`src/rtl/divider_pkg.sv`:
```
// divider_pkg: shared types and defaults for the sequential restoring divider.
//   state_t    - controller state encoding (IDLE, CALC, ROUND, DONE)
//   DEF_*      - default widths used when an instance does not override them
//   cnt_width  - bit counter width able to hold 0..n
// Configuration macro: SEQ_DIVIDER_ROUND_EN (consumed by seq_divider).
package divider_pkg;

  typedef enum logic [1:0] {
    ST_IDLE  = 2'd0,
    ST_CALC  = 2'd1,
    ST_ROUND = 2'd2,
    ST_DONE  = 2'd3
  } state_t;

  localparam int DEF_N_W   = 16;
  localparam int DEF_D_W   = 16;
  localparam int DEF_Q_W   = 8;
  localparam int DEF_CNT_W = $clog2(DEF_N_W + 1);

  function automatic int cnt_width(input int n);
    return $clog2(n + 1);
  endfunction

endpackage

```
`src/rtl/divider_step.sv`:
```
// divider_step: one combinational restoring-division step.
// Ports:
//   part_rem [D_W-1:0] in  - partial remainder from the previous step (< divisor)
//   in_bit             in  - next dividend bit, entering at the LSB
//   divisor  [D_W-1:0] in  - divisor (non-zero whenever this step is used)
//   next_rem [D_W-1:0] out - partial remainder after this step
//   q_bit              out - quotient bit produced by this step
module divider_step #(
  parameter int D_W = 16
) (
  input  logic [D_W-1:0] part_rem,
  input  logic           in_bit,
  input  logic [D_W-1:0] divisor,
  output logic [D_W-1:0] next_rem,
  output logic           q_bit
);

  logic [D_W:0] shifted;
  logic [D_W:0] diff;

  // Shift in the dividend bit and trial-subtract; restore on borrow.
  always_comb begin
    shifted = {part_rem, in_bit};
    diff    = shifted - {1'b0, divisor};
    // part_rem < divisor keeps shifted < 2*divisor, so diff's MSB is
    // set exactly when the subtraction borrowed.
    if (diff[D_W]) begin
      q_bit    = 1'b0;
      next_rem = shifted[D_W-1:0];
    end else begin
      q_bit    = 1'b1;
      next_rem = diff[D_W-1:0];
    end
  end

endmodule

```
`src/rtl/seq_divider.sv`:
```
// seq_divider: multi-cycle unsigned restoring divider, one dividend bit per
// cycle, with saturating quotient, truncated remainder and status flags.
// Optional macro SEQ_DIVIDER_ROUND_EN adds a ROUND state that rounds the
// quotient to nearest (half up) before saturation.
// Ports:
//   clk, reset_n (async, active-low)
//   enable        in  - start request, honoured only when idle
//   g_dividend_Q  in  - dividend [N_W-1:0], captured on accepted start
//   g_divider_Q   in  - divisor  [D_W-1:0], captured on accepted start
//   quotient      out - result [Q_W-1:0], all ones on overflow / divide by zero
//   remainder     out - dividend mod divisor [D_W-1:0]
//   busy          out - operation in flight, through the done cycle
//   done          out - one-cycle completion pulse
//   overflow      out - true quotient did not fit in Q_W bits
//   div_by_zero   out - captured divisor was zero
module seq_divider
  import divider_pkg::*;
#(
  parameter int N_W = DEF_N_W,
  parameter int D_W = DEF_D_W,
  parameter int Q_W = DEF_Q_W
) (
  input  logic           clk,
  input  logic           reset_n,
  input  logic           enable,
  input  logic [N_W-1:0] g_dividend_Q,
  input  logic [D_W-1:0] g_divider_Q,
  output logic [Q_W-1:0] quotient,
  output logic [D_W-1:0] remainder,
  output logic           busy,
  output logic           done,
  output logic           overflow,
  output logic           div_by_zero
);

  localparam int CNT_W = cnt_width(N_W);

  state_t           state, state_next;
  logic             start;
  logic [N_W-1:0]   dvd;
  logic [D_W-1:0]   dvs;
  logic [D_W-1:0]   prem;
  logic [N_W:0]     quo;       // one spare bit so rounding can carry out
  logic [CNT_W-1:0] cnt;
  logic             dz;
  logic [D_W-1:0]   step_rem;
  logic             step_q;
  logic [Q_W-1:0]   res_q;
  logic [D_W-1:0]   res_r;
  logic             res_ovf;

  divider_step #(.D_W(D_W)) u_step (
    .part_rem (prem),
    .in_bit   (dvd[N_W-1]),
    .divisor  (dvs),
    .next_rem (step_rem),
    .q_bit    (step_q)
  );

  // State register.
  always_ff @(posedge clk or negedge reset_n) begin
    if (!reset_n) begin
      state <= ST_IDLE;
    end else begin
      state <= state_next;
    end
  end

  // Next-state logic; a start is refused during the done pulse so the
  // earliest restart is the first idle cycle after completion.
  always_comb begin
    state_next = state;
    start      = 1'b0;
    case (state)
      ST_IDLE: begin
        if (enable && !done) begin
          start      = 1'b1;
          state_next = (g_divider_Q == '0) ? ST_DONE : ST_CALC;
        end else begin
          state_next = ST_IDLE;
        end
      end
      ST_CALC: begin
        if (cnt == CNT_W'(N_W - 1)) begin
`ifdef SEQ_DIVIDER_ROUND_EN
          state_next = ST_ROUND;
`else
          state_next = ST_DONE;
`endif
        end else begin
          state_next = ST_CALC;
        end
      end
`ifdef SEQ_DIVIDER_ROUND_EN
      ST_ROUND: state_next = ST_DONE;
`endif
      ST_DONE:  state_next = ST_IDLE;
      default:  state_next = ST_IDLE;
    endcase
  end

  // Operand capture and iteration datapath.
  always_ff @(posedge clk or negedge reset_n) begin
    if (!reset_n) begin
      dvd  <= '0;
      dvs  <= '0;
      prem <= '0;
      quo  <= '0;
      cnt  <= '0;
      dz   <= 1'b0;
    end else if (start) begin
      dvd  <= g_dividend_Q;
      dvs  <= g_divider_Q;
      prem <= '0;
      quo  <= '0;
      cnt  <= '0;
      dz   <= (g_divider_Q == '0);
    end else if (state == ST_CALC) begin
      dvd  <= dvd << 1;
      prem <= step_rem;
      quo  <= {quo[N_W-1:0], step_q};
      cnt  <= cnt + CNT_W'(1);
`ifdef SEQ_DIVIDER_ROUND_EN
    end else if (state == ST_ROUND) begin
      // Round half up: 2*remainder >= divisor.
      if ({prem, 1'b0} >= {1'b0, dvs}) begin
        quo <= quo + (N_W + 1)'(1);
      end else begin
        quo <= quo;
      end
`endif
    end else begin
      dvd <= dvd;
    end
  end

  // Final result selection: divide-by-zero, saturation, or plain quotient.
  always_comb begin
    res_q   = quo[Q_W-1:0];
    res_r   = prem;
    res_ovf = 1'b0;
    if (dz) begin
      res_q = '1;
      res_r = '0;
    end else if (|quo[N_W:Q_W]) begin
      res_q   = '1;
      res_ovf = 1'b1;
    end else begin
      res_q = quo[Q_W-1:0];
    end
  end

  // Registered outputs: loaded as DONE is left, held until the next completion.
  always_ff @(posedge clk or negedge reset_n) begin
    if (!reset_n) begin
      quotient    <= '0;
      remainder   <= '0;
      busy        <= 1'b0;
      done        <= 1'b0;
      overflow    <= 1'b0;
      div_by_zero <= 1'b0;
    end else begin
      busy <= start || (state != ST_IDLE);
      if (state == ST_DONE) begin
        done        <= 1'b1;
        quotient    <= res_q;
        remainder   <= res_r;
        overflow    <= res_ovf;
        div_by_zero <= dz;
      end else begin
        done <= 1'b0;
      end
    end
  end

endmodule

```
`config.mk`:
```
export PLATFORM = ihp-sg13g2
export DESIGN_NAME = seq_divider
export DESIGN_NICKNAME = d
export VERILOG_FILES = /design/src/rtl/divider_pkg.sv /design/src/rtl/divider_step.sv /design/src/rtl/seq_divider.sv
export SDC_FILE = /design/constraint.sdc
export NUM_CORES = 1
export LEC_CHECK = 0
export ABC_AREA = 1
export BUFFER_PORTS_ARGS = -buffer_cell sg13g2_buf_4
export CAP_MARGIN = 25
export CORE_MARGIN = 20
export CORE_UTILIZATION = 30
export DETAILED_ROUTE_END_ITERATION = 8
export HOLD_SLACK_MARGIN = 0.12
export PLACE_DENSITY = 0.52
export RECOVER_POWER = 25
export SLEW_MARGIN = 20
export SYNTH_ARGS = -nofsm -noshare
export SYNTH_HDL_FRONTEND = slang
export SYNTH_SLANG_ARGS = --single-unit
```
`constraint.sdc`:
```
create_clock -name clk -period 2.3 [get_ports clk]
set_input_delay 0.69 -clock clk [delete_from_list [all_inputs] [get_ports clk]]
set_output_delay 0.69 -clock clk [all_outputs]
set_load 0.01 [all_outputs]
```
## Yosys cells after proc, flatten, opt, wreduce, memory -nomap -nowiden

Cells that the tools add are included.

- Flip-flop bits (word level): 101
- Latch bits: 0
- Memory bits (writable): 0
- ROM bits: 0
- Bits of input ports: 35
- Output and inout bits: 28
- Word-level logic and storage cells: 48
- Memories kept: 0

- Add/sub/neg operators: 2
- Multipliers: 0
- Divide/modulo/power cells: 0
- Magnitude comparators: 0
- Eq/ne operators: 3
- Shift-type cells: 0
- Mux-type cells: 22
- Bitwise logic cells: 0
- Reduce and logical (&&, ||, !) cells: 8

Operators by type and width:

| operator | number |
|---|---|
| 16-bit 2-to-1 mux | 6 |
| 17-bit 2-to-1 mux | 2 |
| 17-bit by 16-bit subtractor with 17-bit output | 1 |
| 16-bit zero test | 1 |
| 8-bit 2-to-1 mux | 2 |
| 5-bit 2-to-1 mux | 2 |
| 9-bit OR reduction | 1 |
| 1-bit 2-to-1 mux | 6 |
| 2-bit 2-to-1 mux | 3 |
| 5-bit by 1-bit adder with 5-bit output, second input constant | 1 |
| 5-bit by 4-bit == test with 1-bit output, second input constant | 1 |
| 2-bit one-hot mux with 2 select lines | 1 |
| 2-bit nonzero test | 2 |
| 2-bit by 1-bit == test with 1-bit output, second input constant | 1 |
| 2-bit == test, second input constant | 1 |
| 2-bit zero test | 1 |
| 1-bit logical AND | 1 |
| 1-bit zero test | 1 |
| 1-bit logical OR | 1 |

## Depth between registers and ports, before layout

Gate-level depths: netlist (run 1).

- Depth after elaboration: 5
- Mapped depth: 27

## Modules after synthesis

Synthesis (run 1) repeated with hierarchy kept, for this count alone.

- Cell total of the unflattened synthesis: 600
- Area, all modules: 9113.0 um^2

Modules (own cells, without submodules):

| module | instances | cells each | area an instance (um^2) |
|---|---|---|---|
| seq_divider | 1 | 430 | 7614.5 |
| divider_step | 1 | 170 | 1498.5 |

## Least setup slack after synthesis (run 1)

Ideal clock, no wire load.

- Path kind: reg-to-reg
- Start: reg prem[0]
- End: reg prem[11]
- Library setup time: 122 ps
- Arrival time: 1747 ps
- Required time: 2178 ps
- Path slack: 431 ps
- Stages on the path, launching flop included: 26
- Buffers on the path: 2
- Clock period less this slack: 1869 ps
- Cell sequence: dfrbpq_1 nor2_1 o21ai_1 nand2_1 nand2_2 nand2_2 nand2_2 nand2_2 nand2_2 nand3_1 nand2_2 nand3_1 nand2_2 nand3_1 nand2_2 nand3_1 nand2_2 nand2_2 nand2_2 nand2_2 nand2_2 nand2_2 buf_8 buf_16 o21ai_1 nand2_1

- Word-level cells in the longest chain between the ends: 4

Ends and longest elaborated chain:

| element | line | RTL |
|---|---|---|
| start, declared | seq_divider.sv:42 | `logic [D_W-1:0] prem;` |
| start signal, assigned | seq_divider.sv:120 | `prem <= step_rem;` |
| 17-bit by 16-bit subtractor with 17-bit output | divider_step.sv:24 | `diff = shifted - {1'b0, divisor};` |
| 16-bit 2-to-1 mux | divider_step.sv:27 | `if (diff[D_W]) begin` |
| 16-bit 2-to-1 mux | seq_divider.sv:118 | `end else if (state == ST_CALC) begin` |
| 16-bit 2-to-1 mux | seq_divider.sv:111 | `end else if (start) begin` |

Every way passes these cells. The select of a mux whose other input is x is not followed.
A chain may end at the register's enable or synchronous reset.

## Worst setup path in the final report (run 1)

- Start: reg dvs[1]
- End: reg prem[12]

- Word-level cells in the longest chain between the ends: 4

Ends and longest elaborated chain:

| element | line | RTL |
|---|---|---|
| start, declared | seq_divider.sv:41 | `logic [D_W-1:0] dvs;` |
| start signal, assigned | seq_divider.sv:113 | `dvs <= g_divider_Q;` |
| 17-bit by 16-bit subtractor with 17-bit output | divider_step.sv:24 |  |
| 16-bit 2-to-1 mux | divider_step.sv:27 |  |
| 16-bit 2-to-1 mux | seq_divider.sv:118 |  |
| 16-bit 2-to-1 mux | seq_divider.sv:111 |  |

Every way passes these cells. The select of a mux whose other input is x is not followed.

==> results.cfg, run 1 <==
[worst_hold_path]
hp-class = register to register
hold_depth = 2

[finish]
syn_to_final_growth_pct = 23.0
multi_input_area_um2 = 3170
n_antenna_cell = 0
final_cell_area_um2 = 10900
nNetsFinal = 713
drive_gt1_share_pct = 16.3
final_cells = 687
fillers = 1827
area.sequential_um2 = 4950
fin_util_pct = 38.1

[placement]
dp_hpwl_um = 13600
placed_cells = 639
dp_slack_ns = 0.118
place_area_um2 = 9810
gp_congestion = 0.521
port_buffers = 62

[synth]
ys_ff_latch = 101
synthDistinctLibCells = 25
synthTopCellsByCount = 107 x nand2_1, 101 x dfrbpq_1, 86 x o21ai_1
synth_warnings = 1
netlist_instances = 560
synth_area_um2 = 8840
synthTopCellsByArea = dfrbpq_1 56%, o21ai_1 8.8%, nand2_1 8.8%
synth.top_cell.area_share_pct = 56.0
avgSynthCellArea_um2 = 15.8
ys.flop_type = dfrbpq_1
ys_seq_area_share_pct = 56.0
synth_top_cell_by_area = dfrbpq_1
synthesis.nets = 595
synth.most_common_cell = nand2_1

[job]
cap_violations = 0

[sta]
finClkSkew_ns = 0.00370
worst_pin_slew_ns = 0.412
setup_violations = 0
final_max_slew_viol_count = 0
hold_violations = 0
period_share_pct = 92.6
relSlewSlack_pct = 83.6
rsz0062_at_grt = true
fmax_ghz = 0.470
drv_fanout = 1
setup_ws_ns = 0.170
period_needed_ns = 2.13

[detailed_routing]
vias_per_cell = 5.73
routed-wl-metal4_um = 121
wl_metal3_um = 8430
wl_per_cell_um = 25.7
drt_iter0_drc = 211
dr.pass1.iters = 4
drt-metal2-wl_um = 9080
ant_nets = 0
vias = 3939
wirelength_um = 17600
route.detailed.drc = 0

[worst_setup_path]
crit_arrival_ns = 2.30
worstPathMaxFanout = 5
cp-start-kind = register
worstSetupEndpointType = register
required_ns = 2.47
crit_type = register to register
worstRegToRegCells = 27

[floorplanning]
core_area_um2 = 28500
dieHeight_um = 212
die_area_um2 = 44800
die_w_um = 212
taps = 0
ios = 63
rows = 44
initial_core_util_pct = 31.0

[cts]
insertion_delay_ns = 0.30
path_clk_slew_ns = 0.03
clock_sinks = 101
postCtsHoldBufs = 0
tritoncts = built
numCtsBuffers = 17
cts-root-buf = buf_8
max-clock-path-buffers = 2
cts.htree.levels = 4

[power_and_ir_drop]
power.leakage_nw = 1160
ir_worst_vdd_mv = 18.3
power.total_mw = 8.65
p_per_area_nw_per_um2 = 796

[grt]
grt_pass1_wl_um = 27700
overflow = 0
grt_max_degree = 17
grt_usage_pct = 5.41
antenna_found_initial = 0
grt_pass1_vias = 4186

[outcome]
failed_checks = max-fanout violations
status = complete, but fails checks
-- power breakdown --
part,switching (mW),internal (mW),total [mW]
logic,1.66,1.47,3.13
clock network,0.529,1.06,1.59
registers,0.387,3.55,3.94
total,2.57,6.07,8.65
-- layout by cell type, fill, tap and decap left out, types with 6 or more instances in the layout --
master    netlist  final
inv_1          81     92
nand2b_1       16     16
a21oi_1        28     27
a22oi_1        31     31
nand3_1        13     13
buf_1          29     61
o21ai_1        86     86
xnor2_1        19     19
nand2_2        14     18
buf_4           1     61
nor2_1         10      9
buf_16          1     16
nand2_1       107    103
buf_8           1      6
dfrbpq_1      101     98
-- metrics by stage --
step	setup TNS, ns	hold WS (ns)
after floorplan	0	0.268
after global placement	0	0.280
after detailed placement	0	0.281
after CTS	0	0.290
after global routing	-0.157	0.305
final	0	0.287
-- kinds of logic after synthesis --
family | synth area share, %
and+or+nand+nor | 16.3
AOI/OAI and AO/OA | 15.5
buffers and inverters | 8.48
DFF | 56.0
xor gates and xnor gates | 3.28
muxes | 0.411
-- timing repair --
action,in CTS,in global routing
gates resized for setup,0,20
endpoints found under the setup margin,0,16
setup buffers,0,20
-- registers in the layout, indices dropped and copies added, names as in the netlist, 2 cells and up --
register / count
cnt: 5
state: 2
prem: 16
quo: 17
dvd: 16
remainder: 16
quotient: 8
dvs: 16
-- worst paths after layout --
check / startpoint / end / slack [ns]
hold / removal: quo[16] / quo[16] / 0.29
setup reg to reg: dvs[1] / prem[12] / 0.17
setup / recovery: dvs[1] / prem[12] / 0.17
min in group asynchronous: reset_n / prem[4] / 0.73
hold reg to reg: quo[16] / quo[16] / 0.29
max in group asynchronous: reset_n / remainder[2] / 1.05
-- critical path, cell delays in order, from the launching register on --
cell	delay, ns
dfrbpq_1	0.17
inv_2	0.05
nor2_2	0.04
o21ai_1	0.14
nand2_1	0.09
nand2_2	0.05
nand2_2	0.05
nand2_2	0.04
nand2_2	0.06
nand2_2	0.04
nand3_1	0.11
nand2_2	0.06
nand3_1	0.11
nand2_2	0.05
nand3_1	0.11
nand2_2	0.05
nand3_1	0.08
nand2_2	0.05
nand2_2	0.05
nand2_2	0.05
nand2_2	0.06
nand2_2	0.04
nand2_2	0.09
buf_8	0.10
buf_8	0.07
nand2_1	0.04
nand3_1	0.08
o21ai_1	0.07
-- per-layer routing --
metal,GRT usage [%],part of all wire (%)
Metal2,12.5,51
Metal4,0,0.69
Metal3,9.47,48
Metal5,0,0
-- cell type report --
class                      count  share of cell area [%]
timing repair buffer         131                    13.7
multi-input combinational    344                    29.1
sequential                   101                    45.6
clock buffer                  17                    6.89
inverter                      83                    4.19
clock inverter                11                   0.551
Power figures use the tool's default switching activity.
==> run 2: changes to the inputs <==
--- a/config.mk
+++ b/config.mk
@@ -17,4 +17,5 @@
 export SLEW_MARGIN = 20
 export SYNTH_ARGS = -nofsm -noshare
 export SYNTH_HDL_FRONTEND = slang
+export SYNTH_HIERARCHICAL = 1
 export SYNTH_SLANG_ARGS = --single-unit
==> constraint.sdc (replaced) <==
create_clock -name clk -period 2.6 [get_ports clk]
set_input_delay 0.78 -clock clk [delete_from_list [all_inputs] [get_ports clk]]
set_output_delay 0.78 -clock clk [all_outputs]
set_load 0.01 [all_outputs]
==> results.cfg, run 2 <==
[sta]
worst_pin_slew_ns = 0.336
finClkSkew_ns = 0.0126
rsz0062_at_grt = false
setup_violations = 0
period_share_pct = 85.3
hold_violations = 0
relSlewSlack_pct = 86.6
fin_setup_tns_ns = 0
drv_fanout = 1
final_max_slew_viol_count = 0
fmax_ghz = 0.451
period_needed_ns = 2.22

[synth]
ys_ff_latch = 101
muxShareOfSynthArea_pct = 1.19
synthDistinctLibCells = 25
synth.top_cell.area_share_pct = 54.3
synthTopCellsByCount = 122 x nand2_1, 101 x dfrbpq_1, 97 x inv_1
yosys.area_share.simple_pct = 20.3
netlist_instances = 600
ys.flop_type = dfrbpq_1
synth_comb_area_leader = simple AND/OR/NAND/NOR gates
avgSynthCellArea_um2 = 15.2
synth.most_common_cell = nand2_1
synth_compound_area_share_pct = 13.0
synth_warnings = 4
synthesis.nets = 635
synth_area_um2 = 9110
synthTopCellsByArea = dfrbpq_1 54%, nand2_1 9.7%, o21ai_1 9.4%
synth_xor_xnor_area_share_pct = 2.55
synth_top_cell_by_area = dfrbpq_1
ys_seq_area_share_pct = 54.3

[detailed_routing]
ant_nets = 0
topRoutingLayerUsed = Metal4
wl_per_cell_um = 22.7
wl_metal3_um = 7600
route.detailed.drc = 0
dr.pass1.iters = 4
vias = 3919
wirelength_um = 16300
drt-metal2-wl_um = 8560
drt_iter0_drc = 96
routed-wl-metal4_um = 107
vias_per_cell = 5.48

[floorplanning]
dieHeight_um = 214
taps = 0
die_area_um2 = 45900
core_area_um2 = 29600
ios = 63
die_w_um = 214
initial_core_util_pct = 30.8
rows = 45

[finish]
final_cell_area_um2 = 10900
layout_common_cells = 124 x nand2_1, 109 x inv_1, 101 x dfrbpq_1, 94 x o21ai_1, 60 x buf_4
n_antenna_cell = 0
fillers = 1899
largest_reg_flops = 17
fin_util_pct = 36.9
nNetsFinal = 741
top_register = quo
final_common_cell = nand2_1
syn_to_final_growth_pct = 19.6
drive_gt1_share_pct = 13.4

[outcome]
status = complete, but fails checks
failed_checks = max-fanout violations

[power_and_ir_drop]
power.total_mw = 7.15
power.leakage_nw = 1230
ir_worst_vdd_mv = 9.49
p_per_area_nw_per_um2 = 655

[placement]
port_buffers = 62
gp_congestion = 0.493
dp_hpwl_um = 13100
place_area_um2 = 10100

[worst_hold_path]
hp-class = register to register

[cts]
clock_sinks = 101
post_cts_resized = 0
path_clk_slew_ns = 0.03
max-clock-path-buffers = 2
insertion_delay_ns = 0.30
cts.htree.levels = 4
cts-root-buf = buf_8
postCtsSetupRepairBufs = 0
tritoncts = built
postCtsHoldBufs = 0
numCtsBuffers = 17

[grt]
antenna_found_initial = 0
grt_pass1_wl_um = 26200
overflow = 0
grt_max_degree = 17
grt_pass1_vias = 4219
grt_usage_pct = 4.98

[worst_setup_path]
worst_path_most_repeated_cell = nand2_2
worstSetupEndpointType = register
cp-start-kind = register
critPathSlowestCell = dfrbpq_1
critPathTopFamily = simple AND/OR/NAND/NOR gates
cpPeakStageDelay_ns = 0.22
worstPathMaxFanout = 8
crit_type = register to register
crit_buf_inv = 2
required_ns = 2.77
crit_arrival_ns = 2.39

[job]
cap_violations = 0
[run 2: final cells by class]
type / count / area (µm²) / area share [%]
Timing Repair Buffer: 107 / 1220 / 11.2
Multi-Input combinational cell: 377 / 3370 / 30.9
Clock buffer: 17 / 749 / 6.87
Clock inverter: 11 / 59.9 / 0.549
Inverter: 102 / 562 / 5.16
Sequential cell: 101 / 4950 / 45.4
[run 2: power by group]
part | switching, mW | internal [mW] | total, mW
sequential | 0.318 | 3.08 | 3.39
clock | 0.457 | 0.933 | 1.39
combinational | 1.30 | 1.06 | 2.36
total | 2.07 | 5.07 | 7.15
[run 2: logic make-up after synthesis]
kind of cell | after synthesis
compound gates | 127
simple gates | 228
buf+inv | 122
flops | 101
xor+xnor | 16
mux | 6
[run 2: stage by stage]
| step | worst slack, ns | hold WS, ns | instances |
|---|---|---|---|
| final | 0.381 | 0.283 | 715 |
| after global routing | 0.171 | 0.299 | 715 |
| after CTS | 0.378 | 0.284 | 715 |
| after detailed placement | 0.394 | 0.280 | 687 |
| after global placement | 0.449 | 0.279 | 687 |
| after floorplan | 0.783 | 0.266 | 600 |
[run 2: path summary, 6_finish.rpt]
| kind | start | to | slack (ns) | cells after the start |
|---|---|---|---|---|
| max | prem[0] | prem[10] | 0.38 | 26 |
| min | quo[0] | quo[1] | 0.28 | 2 |
| max reg2reg | prem[0] | prem[10] | 0.38 | 26 |
| min reg2reg | quo[0] | quo[1] | 0.28 | 2 |
| max in group asynchronous | reset_n | dvd[12] | 1.21 | 3 |
| min in group asynchronous | reset_n | dvs[6] | 1.00 | 2 |
[run 2: per-layer routing]
layer	track usage, %	vias up
Metal1	-	2193
Metal2	11.9	1707
Metal3	8.36	19
Metal4	0	0
Metal5	0	-
[run 2: worst register-to-register path, stage by stage, from the launching register on]
cell and delay [ns]:
dfrbpq_1 0.22, nor2_1 0.07, o21ai_1 0.13, nand2_1 0.09, nand2_2 0.05, nand2_2 0.05, nand2_2 0.05, nand2_2 0.06
nand2_2 0.04, nand3_1 0.08, nand2_1 0.07, nand3_1 0.09, nand2_1 0.06, nand3_1 0.09, nand2_2 0.05, nand2_2 0.05
nand2_2 0.04, nand2_2 0.06, nand2_2 0.05, nand3_1 0.09, nand2_2 0.10, buf_1 0.12, buf_1 0.16, nand2_1 0.07
o21ai_1 0.05, nand2_1 0.08, o21ai_1 0.04
==> run 3: changes to the inputs <==
--- a/config.mk
+++ b/config.mk
@@ -6,14 +6,14 @@
 export NUM_CORES = 1
 export LEC_CHECK = 0
 export ABC_AREA = 1
-export BUFFER_PORTS_ARGS = -buffer_cell sg13g2_buf_4
+export BUFFER_PORTS_ARGS = -buffer_cell sg13g2_buf_2
 export CAP_MARGIN = 25
 export CORE_MARGIN = 20
 export CORE_UTILIZATION = 30
 export DETAILED_ROUTE_END_ITERATION = 8
 export HOLD_SLACK_MARGIN = 0.12
 export PLACE_DENSITY = 0.52
-export RECOVER_POWER = 25
+export RECOVER_POWER = 50
 export SLEW_MARGIN = 20
 export SYNTH_ARGS = -nofsm -noshare
 export SYNTH_HDL_FRONTEND = slang
==> results.cfg, run 3 (synthesis results as in run 2) <==
[detailed_routing]
drt_iter0_drc = 137
route.detailed.drc = 0
dr.pass1.iters = 7
ant_nets = 0
vias = 3987
vias_per_cell = 5.55
wl_per_cell_um = 23.2
wl_metal3_um = 7650
wirelength_um = 16700
drt-metal2-wl_um = 8790
routed-wl-metal4_um = 218

[placement]
dp_hpwl_um = 13200
gp_congestion = 0.493
dp_slack_ns = 0.421
placed_cells = 690
port_buffers = 62

[cts]
postCtsSetupRepairBufs = 0
max-clock-path-buffers = 2
numCtsBuffers = 17
cts.htree.levels = 4
path_clk_slew_ns = 0.03
tritoncts = built
insertion_delay_ns = 0.30
cts-root-buf = buf_8
clock_sinks = 101
post_cts_resized = 0
postCtsHoldBufs = 0

[finish]
nNetsFinal = 744
top_register = quo
layout_common_cells = 123 x nand2_1, 109 x inv_1, 101 x dfrbpq_1, 94 x o21ai_1, 62 x buf_2
area.sequential_um2 = 4950
final_common_cell = nand2_1
fillers = 1944
multi_input_area_um2 = 3370
final_cells = 718
syn_to_final_growth_pct = 16.3
n_antenna_cell = 0
drive_gt1_share_pct = 13.8
largest_reg_flops = 17

[grt]
antenna_found_initial = 0
grt_max_degree = 17
overflow = 0
grt_pass1_wl_um = 26700
grt_pass1_vias = 4180
grt_usage_pct = 5.06

[sta]
worst_pin_slew_ns = 0.357
period_share_pct = 84.1
setup_ws_ns = 0.415
rsz0062_at_grt = false
fmax_ghz = 0.458
fin_setup_tns_ns = 0
relSlewSlack_pct = 85.8
hold_violations = 0
finClkSkew_ns = 0.00998
final_max_slew_viol_count = 0
drv_fanout = 1
period_needed_ns = 2.19
setup_violations = 0

[worst_hold_path]
hp-class = register to register
min-delay-start = quo[1]

[power_and_ir_drop]
power.leakage_nw = 1230
p_int_mw = 4.99
power_frac_comb_pct = 32.4
swShare_pct = 29.4
p_per_area_nw_per_um2 = 667
power.total_mw = 7.07
pwr-share-clk_pct = 19.8
seq_power_share_pct = 47.8
switchingPower_mw = 2.08
ir_worst_vdd_mv = 17.9

[floorplanning]
dieHeight_um = 214
ios = 63
die_area_um2 = 45900
rows = 45
initial_core_util_pct = 30.8
core_area_um2 = 29600
taps = 0
die_w_um = 214

[worst_setup_path]
cp-start-kind = register
required_ns = 2.77
crit_buf_inv = 2
reg2reg_from = prem[0]
worstSetupEndpointType = register
crit_arrival_ns = 2.36
critPathSlowestCell = dfrbpq_1
cpPeakStageDelay_ns = 0.22
cp-startpoint = prem[0]
crit_type = register to register
worstPathMaxFanout = 7
critPathTopFamily = simple AND/OR/NAND/NOR gates
r2r_setup_slack_ns = 0.41
worst_path_most_repeated_cell = nand2_2

[job]
cap_violations = 0

[outcome]
status = complete, but fails checks
failed_checks = max-fanout violations
[run 3: changes by cell type in the layout (fill, tap and decap cells not counted)]
cell	delta
dlygate4sd2_1	-1
buf_2	+62
buf_4	-60
nand2_2	+1
nand2_1	-1
buf_1	+2
[run 3: final timing paths]
check / cells after the start / to
worst max-delay path: 26 / prem[12]
worst min-delay path: 2 / quo[2]
worst max register to register: 26 / prem[12]
worst min register to register: 2 / quo[2]
max in group asynchronous: 3 / quotient[5]
min in group asynchronous: 1 / dvd[15]
[run 3: power groups by stage]
stage | sequential [mW] | combinational, mW | clock (mW)
2_1_floorplan | 3.35 | 1.76 | 0
3_3_place_gp | 3.40 | 2.29 | 0
3_5_place_dp | 3.41 | 2.32 | 0
4_1_cts | 3.40 | 2.32 | 1.43
5_1_grt | 3.46 | 2.63 | 1.48
6_report | 3.38 | 2.29 | 1.40
[run 3: cell type report]
| cell class | instances | area share, % |
|---|---|---|
| inverters | 102 | 5.31 |
| clock inverters | 11 | 0.565 |
| multi-input cells | 377 | 31.8 |
| flip-flops and latches | 101 | 46.7 |
| repair buffers | 110 | 8.59 |
| clock buffers | 17 | 7.07 |
[run 3: metrics by stage]
stage                     area, µm²  util (%)  hold slack [ns]
after floorplan                9110         -            0.266
after global placement         9800      33.2            0.277
after detailed placement       9800      33.2            0.280
after CTS                     10600      35.9            0.288
after global routing          10600      35.9            0.311
final                         10600      35.9            0.286
[run 3: worst min-delay path, stage by stage, from the launching register on]
cell and delay [ns]:
dfrbpq_1 0.17, nand2_1 0.04, o21ai_1 0.04
[run 3: metal layers]
layer	global-route usage (%)	vias up	part of all wire, %
Metal1	-	2204	-
Metal2	12.4	1747	53
Metal3	8.30	36	46
Metal4	0	0	1.3
Metal5	0	-	0
